### config.mk
export PLATFORM = asap7
export DESIGN_NAME = tick_bank
export DESIGN_NICKNAME = d
export VERILOG_FILES = /design/src/rtl/tick_bank_pkg.sv /design/src/rtl/tick_channel.sv /design/src/rtl/tick_bank.sv
export SDC_FILE = /design/constraint.sdc
export NUM_CORES = 1
export LEC_CHECK = 0
export ABC_AREA = 1
export BUFFER_PORTS_ARGS = -buffer_cell BUFx2_ASAP7_75t_R
export CAP_MARGIN = 30
export CORE_ASPECT_RATIO = 1.1
export CORE_MARGIN = 0.5
export CORE_UTILIZATION = 35
export CORNER = BC
export DETAILED_ROUTE_END_ITERATION = 8
export SYNTH_ARGS = -nofsm -noshare
export SYNTH_HDL_FRONTEND = slang
export SYNTH_SLANG_ARGS = --single-unit
### constraint.sdc
# times in ps, capacitances in fF
create_clock -name clk -period 260 [get_ports clk]
set_clock_uncertainty 10 [all_clocks]
set_input_delay 52 -clock clk [delete_from_list [all_inputs] [get_ports clk]]
set_output_delay 52 -clock clk [all_outputs]
set_load 10 [all_outputs]
### src/rtl/tick_bank_pkg.sv
// Shared types and helpers for the tick_bank multi-channel tick generator.
package tick_bank_pkg;

  typedef enum logic {
    IDLE = 1'b0,
    RUN  = 1'b1
  } ch_state_t;

  // Selector width, never narrower than one bit so a single-channel bank still has a port.
  function automatic int sel_width(input int channels);
    return (channels <= 1) ? 1 : $clog2(channels);
  endfunction

endpackage

### src/rtl/tick_channel.sv
// One tick slice: programmable top value, periodic or one-shot, registered tick/busy.
//
//   state | meaning
//   IDLE  | counter held at 0, no ticks, busy low
//   RUN   | counting 0..top, tick on the cycle after counter reaches top
module tick_channel
  import tick_bank_pkg::*;
#(
  parameter int               WIDTH         = 16,
  parameter logic [WIDTH-1:0] DEFAULT_TOP   = WIDTH'(12000),
  parameter bit               RESET_RUN_BIT = 1'b0
) (
  input  logic             clk,
  input  logic             reset,
  input  logic             load,
  input  logic [WIDTH-1:0] load_top,
  input  logic             load_enable,
  input  logic             load_oneshot,
  input  logic             restart,
  output logic             tick,
  output logic             busy
);

  ch_state_t        state;
  logic [WIDTH-1:0] count;
  logic [WIDTH-1:0] top;
  logic             oneshot;

  always_ff @(posedge clk) begin
    if (reset) begin
      top     <= DEFAULT_TOP;
      count   <= '0;
      oneshot <= 1'b0;
      state   <= RESET_RUN_BIT ? RUN : IDLE;
      tick    <= 1'b0;
      busy    <= RESET_RUN_BIT;
    end else if (load) begin
      // A write wins over an expiry on the same edge, so no tick escapes.
      top     <= load_top;
      oneshot <= load_oneshot;
      count   <= '0;
      tick    <= 1'b0;
      state   <= load_enable ? RUN : IDLE;
      busy    <= load_enable;
    end else if (restart && (state == RUN)) begin
      count <= '0;
      tick  <= 1'b0;
    end else begin
      case (state)
        IDLE: begin
          count <= '0;
          tick  <= 1'b0;
          busy  <= 1'b0;
        end
        RUN: begin
          if (count == top) begin
            count <= '0;
            tick  <= 1'b1;
            if (oneshot) begin
              state <= IDLE;
              busy  <= 1'b0;
            end
          end else begin
            count <= count + WIDTH'(1);
            tick  <= 1'b0;
          end
        end
        default: begin
          state <= IDLE;
          count <= '0;
          tick  <= 1'b0;
          busy  <= 1'b0;
        end
      endcase
    end
  end

endmodule

### src/rtl/tick_bank.sv
// Bank of independent tick channels sharing one config port and a global phase restart.
module tick_bank
  import tick_bank_pkg::*;
#(
  parameter int                  CHANNELS    = 4,
  parameter int                  WIDTH       = 16,
  parameter int unsigned         DEFAULT_TOP = 12000,
  parameter logic [CHANNELS-1:0] RESET_RUN   = CHANNELS'(1),
  localparam int                 SELW        = sel_width(CHANNELS)
) (
  input  logic                clk,
  input  logic                reset,
  input  logic                cfg_we,
  input  logic [SELW-1:0]     cfg_sel,
  input  logic [WIDTH-1:0]    cfg_top,
  input  logic                cfg_enable,
  input  logic                cfg_oneshot,
  input  logic                sync_restart,
  output logic [CHANNELS-1:0] tick,
  output logic [CHANNELS-1:0] busy
);

  // Out-of-range selectors match no channel index, so such writes fall on the floor.
  for (genvar i = 0; i < CHANNELS; i++) begin : g_ch
    logic load;
    assign load = cfg_we && (cfg_sel == SELW'(i));

    tick_channel #(
      .WIDTH         (WIDTH),
      .DEFAULT_TOP   (WIDTH'(DEFAULT_TOP)),
      .RESET_RUN_BIT (RESET_RUN[i])
    ) u_ch (
      .clk          (clk),
      .reset        (reset),
      .load         (load),
      .load_top     (cfg_top),
      .load_enable  (cfg_enable),
      .load_oneshot (cfg_oneshot),
      .restart      (sync_restart),
      .tick         (tick[i]),
      .busy         (busy[i])
    );
  end

endmodule

==> results of run 1 <==
[routing by layer]
metal  wire length (µm)  GRT usage  up-vias
M5                   40    0.02006        0
M7                    0          0        -
M1                    -          -     2485
M4                   86    0.01771       37
M3                  856     0.1283      163
M6                    0          0        0
M2                  720     0.1490     3192
[power by group through the flow]
stage | Sequential (W) | Clock, W | Combinational [W]
after global routing | 0.000890 | 0.000866 | 0.000164
after global placement | 0.000915 | 0 | 0.000154
after floorplan | 0.000912 | 0 | 0.000131
after detailed placement | 0.000915 | 0 | 0.000155
final | 0.000889 | 0.000831 | 0.000157
after CTS | 0.000890 | 0.000841 | 0.000158
[worst max-delay path, cell delays in order, from the launching register on]
cell and delay [ps]:
DFFHQNx1 52, XNOR2x1 23, NAND2x1 12, NOR2x1 9, NAND2x1 17, OAI21x1 32, BUFx3 31, NOR3x1 11
[state kept, by name, summed over array words and instances (netlist names)]
signal / count
g_ch.u_ch.top: 64
g_ch.u_ch.count: 64
g_ch.u_ch.oneshot: 4
g_ch.u_ch.state: 4
g_ch.u_ch.tick: 4
g_ch.u_ch.busy: 4
[per-stage QoR]
stage,hold slack (ps),setup WS [ps],total power (W)
after floorplan,24.13,56.98,0.001043
after global placement,26.57,31.61,0.001069
after detailed placement,26.48,28.88,0.001070
after CTS,0.1742,48.21,0.001888
after global routing,0.8298,39.27,0.001920
final,4.256,49.11,0.001876
[placed cells by master (no fill, tap or decap), drive strengths merged, types with 4 or more instances in the layout]
cell and instances:
NAND2 75, AO21 82, XOR2 18, BUF 78, AND2 19, NOR3 8, OAI21 40, XNOR2 59
INV 79, DFFHQN 144, OR2 4, AOI21 59, OA21 12, NOR2 86, AND3 34
[kinds of logic (layout without fill, tap and decap cells)]
kind of cell | Yosys count | in the layout | share of synthesized area
xor+xnor | 77 | 77 | 0.1190
flops | 144 | 144 | 0.3985
buf+inv | 110 | 157 | 0.06060
simple gates | 235 | 235 | 0.2305
compound gates | 195 | 195 | 0.1915
[how the worst max path moves through the flow]
| stage | depth (start not counted) | end | from | slack, ps |
|---|---|---|---|---|
| finish | 7 | g_ch[3].u_ch.count[13] | g_ch[3].u_ch.count[11] | 49 |
| global route | 7 | g_ch[3].u_ch.count[14] | g_ch[3].u_ch.count[11] | 39 |
| CTS | 7 | g_ch[2].u_ch.count[2] | g_ch[2].u_ch.count[8] | 48 |
| detailed placement | 6 | g_ch[0].u_ch.oneshot | cfg_sel[0] | 29 |
| global placement | 6 | g_ch[0].u_ch.top[12] | cfg_sel[0] | 32 |
| floorplan | 7 | g_ch[3].u_ch.count[9] | reset | 57 |
[timing repair]
action / in CTS / in global routing
setup endpoints to repair: 0 / 0
hold buffers: 7 / 0
endpoints found under the hold margin: 8 / 0
[cell type report]
| class | instances | area (µm²) | share of cell area |
|---|---|---|---|
| Multi-Input combinational cell | 507 | 57.01 | 0.4946 |
| Sequential cell | 144 | 41.99 | 0.3643 |
| Clock buffer | 27 | 4.826 | 0.04187 |
| Timing Repair Buffer | 51 | 3.907 | 0.03390 |
| Tap cell | 134 | 3.907 | 0.03390 |
| Inverter | 76 | 3.412 | 0.02960 |
| Clock inverter | 3 | 0.2187 | 0.001897 |
==> summary.md, run 1 <==
| Metric | Value |
|---|---|
| Sequential share of power | `0.474` |
| Min-delay src | `cfg_top[6]` |
| Yosys reg bits | `approximately 140` |
| Final Core Density | `0.3869` |
| Maximum number of pins on one net before global-route repair | `between 40 and 50` |
| Status | `complete, no violations` |
| Power Internal | `0.001450 W` |
| Slew margin rel. | `0.6732` |
| H-tree Lvls | `4` |
| Yosys top cell by area | `DFFHQNx1` |
| Total gr overflow | `0` |
| Arr. time, crit path | `254 ps` |
| Pleak | `69.72 nW` |
| Port bufs | `31` |
| Residual DRC count | `0` |
| Async SR Flop Fraction | `0` |
| First-pass GRT wire length | `2696 µm` |
| Final Max Slew Viols | `0` |
| Ys Warns | `1` |
| Net count after synthesis | `785` |
| Vias | `approximately 5900` |
| Flop-to-flop setup slack | `49 ps` |
| Post-DP Area | `between 100 and 150 µm²` |
| Max Fanout on Critical Path | `11` |
| Path type of the worst min-delay path | `primary input to flop` |
| Synth top area share | `0.3985` |
| Die area | `roughly 340 µm²` |
| Mapped cell area | `around 110 µm²` |
| First DRT Iteration DRCs | `158` |
| First drt pass iteration count | `2` |
| Ports | `32` |
| Max-cap viol count | `0` |
| Fillers | `about 1400` |
| Measured slew at the worst slew-check pin | `104.6 ps` |
| Count leader, synth | `DFFHQNx1` |
| Setup_tns | `0 ps` |
| Clk sink count | `~140` |
| Initial Util | `0.3537` |
| Avg Synthesized Cell Area | `approximately 0.14 µm²` |
| RSZ-0062 raised after global routing | `false` |
| Synth top area cells | `DFFHQNx1 (40%), XNOR2x2 (7.2%), AO21x1 (6.8%)` |
| Gate power share | `0.083` |
| # nets final | `just over 800` |
| Share of layout cells above drive strength 1 | `0.2735` |
| Seq/Total Area, Yosys | `0.3985` |
| Sw frac | `0.2270` |
| CTS Root Cell | `BUFx4` |
| Post-CTS Setup Repair Bufs | `0` |
| Reg2reg end | `g_ch[3].u_ch.count[13]` |
| Finished Layout Cells | `about 940` |
| Core Footprint | `slightly below 300 µm²` |
| FF-to-FF path depth | `7` |
| Post-DP HPWL | `1271 µm` |
| Post-DR vias/cell | `6.239` |
| Inserted Clock Buffers | `17` |
| Routed Antenna Nets | `0` |
| Area delta synth->final | `9.380%` |
| Tcrit/Tclk final | `0.8111` |
| Number of global-route vias before repair | `about 5400` |
| Clk network pwr share | `0.443` |
| Final wirelength | `1703 µm` |
| Clk buf depth | `2` |
| Placer congestion estimate | `between 0.5 and 0.6` |
| Dpl cells | `905` |
| Top_reg_cell synth | `DFFHQNx1` |
| Site row count | `67` |
| Clock-pin slew on the worst setup and hold paths | `11 ps` |
| Final Hold Vio Count | `0` |
| Hold path depth | `2` |
| Die Ht | `between 15 and 20 µm` |
| R2R Path Start | `g_ch[3].u_ch.count[11]` |
| Final Setup Violations | `0` |
| Pwr per Cell Area | `around 16000 nW/µm²` |
| Worst-skew pair later-pin latency | `roughly 62 ps` |
| Hold EP | `g_ch[0].u_ch.top[6]` |
| Syn Inst Count | `about 760` |
| Final Instance Area | `around 120 µm²` |
| Max Fclk | `between 4 and 5 GHz` |
| GRT Total Usage | `0.06465` |
| Post_cts resized | `0` |
| Crit path time final | `between 200 and 250 ps` |
| WL/cell | `between 1.5 and 2 µm` |
| Antenna cells | `0` |
| Chip width | `approximately 18 µm` |
| Worst setup path category | `flop to flop` |
| CTS tree | `done` |
| Max VDD drop | `4.453 mV` |
| Crit end category | `flop` |
| Psw | `0.0004259 W` |
| Commonest cells in the netlist | `DFFHQNx1 (144), AO21x1 (82), NOR2x1 (81)` |
| Critical Path RT | `~300 ps` |
| Crit path launch type | `flop` |
| Yosys cell types | `35` |
No activity file was read; power rests on OpenSTA's default activity.
==> run 2, diff against run 1 <==
clock period = 220 ps   (was 260 ps; I/O delays follow)
==> summary.md, run 2 (synthesis gave the netlist of run 1 again) <==
| Metric | Value |
|---|---|
| Status | `complete, no violations` |
| Total power | `0.002347 W` |
| Maximum number of pins on one net before global-route repair | `between 40 and 50` |
| Crit path time final | `roughly 210 ps` |
| Placer congestion estimate | `roughly 0.53` |
| Arr. time, crit path | `around 250 ps` |
| Pleak | `about 73 nW` |
| RSZ-0062 raised after global routing | `false` |
| Path type of the worst min-delay path | `primary input to flop` |
| Critical Path RT | `262 ps` |
| Ports | `32` |
| CP max stage delay | `48 ps` |
| Final wirelength | `~1700 µm` |
| Total gr overflow | `0` |
| # nets final | `around 840` |
| Residual DRC count | `0` |
| Multi-input logic area | `about 57 µm²` |
| Worst-skew pair later-pin latency | `63 ps` |
| Port bufs | `31` |
| Tcrit/Tclk final | `0.9507` |
| Crit path launch type | `flop` |
| Crit path from | `g_ch[0].u_ch.count[0]` |
| H-tree Lvls | `4` |
| Clk sink count | `between 100 and 150` |
| Register area | `41.99 µm²` |
| Worst setup path category | `flop to flop` |
| Most common cell after layout, fill and taps aside | `DFFHQNx1` |
| Setup_tns | `0 ps` |
| Chip width | `about 18 µm` |
| First-pass GRT wire length | `around 2700 µm` |
| WL/cell | `between 1.5 and 2 µm` |
| Max VDD drop | `7.045 mV` |
| Reg2reg end | `g_ch[0].u_ch.count[13]` |
| Antenna cells | `0` |
| Max Fclk | `between 4 and 5 GHz` |
| Clk buf depth | `2` |
| Initial Util | `0.3537` |
| Pwr per Cell Area | `between 15000 and 20000 nW/µm²` |
| Final Hold Vio Count | `0` |
| GRT Total Usage | `0.06482` |
| Critical-path cell list | `NOR2x1 > AND2x2 > NAND2x2 > NOR2x1 > AND3x1 > NAND2x1 > NAND2x1 > NOR2x1` |
| Routed Antenna Nets | `0` |
| Post-CTS Setup Repair Bufs | `0` |
| Share of layout cells above drive strength 1 | `0.2893` |
| Regs by FF count | `g_ch.u_ch.count: 64 flops, g_ch.u_ch.top: 64 flops` |
| Area delta synth->final | `11.76%` |
| Die Ht | `~19 µm` |
| Max-cap viol count | `0` |
| Most frequent CP cell | `NOR2x1` |
| Site row count | `67` |
| Core Footprint | `297.9 µm²` |
| First DRT Iteration DRCs | `a little over 90` |
| Fillers | `approximately 1500` |
| Most frequent cells in the layout | `DFFHQNx1 (144), AO21x1 (82), NOR2x1 (81)` |
| CTS tree | `done` |
| Post-DP HPWL | `approximately 1300 µm` |
| FF-to-FF path depth | `8` |
| Crit path to | `g_ch[0].u_ch.count[13]` |
| First drt pass iteration count | `2` |
| R2R Path Start | `g_ch[0].u_ch.count[0]` |
| Clock-pin slew on the worst setup and hold paths | `12 ps` |
| Number of global-route vias before repair | `between 5000 and 6000` |
| Post-DR vias/cell | `6.129` |
| Crit end category | `flop` |
| Flop-to-flop setup slack | `roughly 11 ps` |
| Min-delay src | `cfg_sel[0]` |
| Vias | `around 5900` |
| Die area | `about 340 µm²` |
| Measured slew at the worst slew-check pin | `between 90 and 100 ps` |
| Max Fanout on Critical Path | `7` |
| Slew margin rel. | `0.7020` |
| CTS Root Cell | `BUFx4` |
| Final Setup Violations | `0` |
| Final Max Slew Viols | `0` |
| Inserted Clock Buffers | `17` |
| Slowest CP cell | `DFFHQNx1` |
run 2: cell count changes in the layout (fill, tap and decap cells not counted), sizes merged:
| cell | delta |
|---|---|
| BUF | +21 |
| INV | -3 |
run 2: worst min path at each step:
stage,to,slack [ps],cells after the start
2_1_floorplan,g_ch[0].u_ch.busy,24,1
3_3_place_gp,g_ch[0].u_ch.oneshot,26,1
3_5_place_dp,g_ch[0].u_ch.oneshot,26,1
4_1_cts,g_ch[3].u_ch.busy,2,4
5_1_grt,g_ch[3].u_ch.busy,2,4
6_report,g_ch[3].u_ch.busy,3,4
run 2: what timing repair did:
| item | 4_1_cts | 5_1_grt |
|---|---|---|
| hold buffers | 8 | 0 |
| resized for setup | 0 | 0 |
| endpoints found under the hold margin | 30 | 0 |
run 2: worst max-delay path, delay by kind of cell (launching register included):
kind          cells  cell delay [ps]
flops             1               48
simple gates      8              139
run 2: stage by stage:
step	area [µm²]	hold WS [ps]	utilization	setup WS [ps]	instances
6_report	117.8	3.472	0.3953	10.85	960
5_1_grt	117.8	1.591	0.3953	2.360	960
4_1_cts	117.8	2.201	0.3953	11.74	960
3_5_place_dp	111.4	25.88	0.3738	8.108	922
3_3_place_gp	111.4	25.85	0.3738	11.82	922
2_1_floorplan	105.4	24.13	-	18.07	761
run 2: power by group:
| group | internal [W] | switching (W) | leakage, nW | total (W) |
|---|---|---|---|---|
| sequential | 0.00102 | 0.0000260 | 22.6 | 0.00105 |
| clock | 0.000727 | 0.000382 | 5.47 | 0.00111 |
| combinational | 0.0000902 | 0.0000969 | 45.3 | 0.000187 |
| total | 0.00184 | 0.000505 | 73.4 | 0.00235 |
run 2: cell type report:
cell class | count | share of cell area
multi-input cells | 507 | 0.4840
flip-flops and latches | 144 | 0.3565
clock buffers | 30 | 0.04939
repair buffers | 69 | 0.04791
well taps | 134 | 0.03318
inverters | 76 | 0.02897
run 2: routing by layer:
metal  track usage  vias to the layer above  wire [µm]
M5         0.01682                        0         34
M4         0.01642                       41         63
M7               0                        -          0
M2          0.1540                     3190        753
M6               0                        0          0
M3          0.1284                      132        827
M1               -                     2521          -
==> run 3, diff against run 2 <==
HOLD_SLACK_MARGIN = 10.0   (was unset)
==> summary.md, run 3 (synthesis gave the netlist of run 1 again) <==
| Metric | Value |
|---|---|
| Die Ht | `approximately 19 µm` |
| Maximum number of pins on one net before global-route repair | `between 40 and 50` |
| Critical-path cell list | `NOR2x1 > AND2x2 > NAND2x2 > NOR2x1 > AND3x1 > NAND2x1 > NAND2x1 > NOR2x1` |
| Slowest CP cell | `DFFHQNx1` |
| Number of global-route vias before repair | `roughly 5600` |
| Die area | `about 340 µm²` |
| Routed Antenna Nets | `0` |
| Initial Util | `0.3537` |
| Status | `complete, no violations` |
| Site row count | `67` |
| Setup_tns | `0 ps` |
| Inserted Clock Buffers | `17` |
| Path type of the worst min-delay path | `primary input to flop` |
| Post-DR vias/cell | `a little over 6` |
| Total gr overflow | `0` |
| WL/cell | `between 1.5 and 2 µm` |
| Worst-skew pair later-pin latency | `about 63 ps` |
| CTS Root Cell | `BUFx4` |
| Gate power share | `0.083` |
| Slew margin rel. | `0.7134` |
| Clk network pwr share | `0.471` |
| Crit path time final | `between 200 and 250 ps` |
| Final Instance Area | `roughly 120 µm²` |
| Crit end category | `flop` |
| Clk sink count | `between 100 and 150` |
| Port bufs | `31` |
| Critical Path RT | `roughly 260 ps` |
| Final wirelength | `around 1700 µm` |
| Tcrit/Tclk final | `0.9485` |
| Final Setup Violations | `0` |
| Measured slew at the worst slew-check pin | `91.71 ps` |
| Ports | `32` |
| Psw | `between 0.0005 and 0.0006 W` |
| First DRT Iteration DRCs | `about 110` |
| Regs by FF count | `g_ch.u_ch.count: 64 flops, g_ch.u_ch.top: 64 flops` |
| RSZ-0062 raised after global routing | `false` |
| GRT Total Usage | `0.06524` |
| Final Hold Vio Count | `0` |
| Crit path launch type | `flop` |
| Area delta synth->final | `13.07%` |
| # nets final | `858` |
| Antenna cells | `0` |
| Sw frac | `0.2151` |
| Worst Setup Slack, final | `~11 ps` |
| Most common cell after layout, fill and taps aside | `DFFHQNx1` |
| Post-DP HPWL | `around 1300 µm` |
| H-tree Lvls | `4` |
| Placer congestion estimate | `0.5337` |
| Fillers | `approximately 1500` |
| Most frequent cells in the layout | `DFFHQNx1 (144), AO21x1 (82), NOR2x1 (81)` |
| Power Internal | `0.001847 W` |
| First-pass GRT wire length | `2760 µm` |
| Post-DP Area | `around 110 µm²` |
| Sequential share of power | `0.446` |
| CP max stage delay | `48 ps` |
| Residual DRC count | `0` |
| Arr. time, crit path | `between 200 and 300 ps` |
| Clock-pin slew on the worst setup and hold paths | `between 10 and 15 ps` |
| Chip width | `around 18 µm` |
| Core Footprint | `about 300 µm²` |
| Vias | `about 5900` |
| Worst setup path category | `flop to flop` |
| Clk buf depth | `2` |
| CTS tree | `done` |
| Most frequent CP cell | `NOR2x1` |
| Max Fanout on Critical Path | `7` |
| Place WS | `slightly above 8 ps` |
| Pleak | `about 74 nW` |
| First drt pass iteration count | `4` |
| Max-cap viol count | `0` |
| Max Fclk | `between 4 and 5 GHz` |
| Max VDD drop | `slightly above 7 mV` |
| Final Max Slew Viols | `0` |
| Share of layout cells above drive strength 1 | `0.3053` |
| Pwr per Cell Area | `approximately 20000 nW/µm²` |
-- run 3: stage by stage --
stage	util	power (W)	instances	hold WS, ps
floorplan	-	0.001233	761	24.13
global placement	0.3738	0.001266	922	25.85
detailed placement	0.3738	0.001266	922	25.88
CTS	0.3997	0.002368	978	10.96
global route	0.4000	0.002407	979	13.85
finish	0.4000	0.002353	979	16.67
-- run 3: what timing repair did --
item                      CTS  global route
hold buffers               26             1
setup buffers               0             0
resized for setup           0             0
hold endpoints to repair   72             1
-- run 3: path summary, 6_finish.rpt --
check	start	end	slack, ps	cells after the start
worst max-delay path	g_ch[0].u_ch.count[0]	g_ch[0].u_ch.count[13]	11	8
worst min-delay path	cfg_top[13]	g_ch[3].u_ch.top[13]	17	4
worst max register to register	g_ch[0].u_ch.count[0]	g_ch[0].u_ch.count[13]	11	8
worst min register to register	g_ch[0].u_ch.oneshot	g_ch[0].u_ch.oneshot	26	1
-- run 3: power by group through the flow --
stage          logic, W  registers (W)  clock network [W]
4_1_cts        0.000196        0.00105            0.00112
2_1_floorplan  0.000155        0.00108                  0
5_1_grt        0.000204        0.00105            0.00115
6_report       0.000194        0.00105            0.00111
3_5_place_dp   0.000185        0.00108                  0
3_3_place_gp   0.000185        0.00108                  0
-- run 3: critical path: cells and delay by family, from the launching register on --
| kind | cells | cell delay (ps) |
|---|---|---|
| flops | 1 | 48 |
| simple gates | 8 | 139 |
-- run 3: routing by layer --
layer  share of wire  wire length [µm]  track usage  up-vias
M2              0.45               762       0.1565     3191
M1                 -                 -            -     2559
M7                 0                 0            0        -
M4             0.036                61      0.01606       39
M5             0.018                30      0.01598        0
M3              0.49               829       0.1290      139
M6                 0                 0            0        0
-- run 3: layout make-up --
| type | count | area [µm²] | area share |
|---|---|---|---|
| clock buffer | 30 | 5.817 | 0.04882 |
| inverter | 76 | 3.412 | 0.02863 |
| multi-input combinational | 507 | 57.01 | 0.4784 |
| sequential | 144 | 41.99 | 0.3524 |
| tap | 134 | 3.907 | 0.03279 |
| timing repair buffer | 88 | 7.028 | 0.05897 |
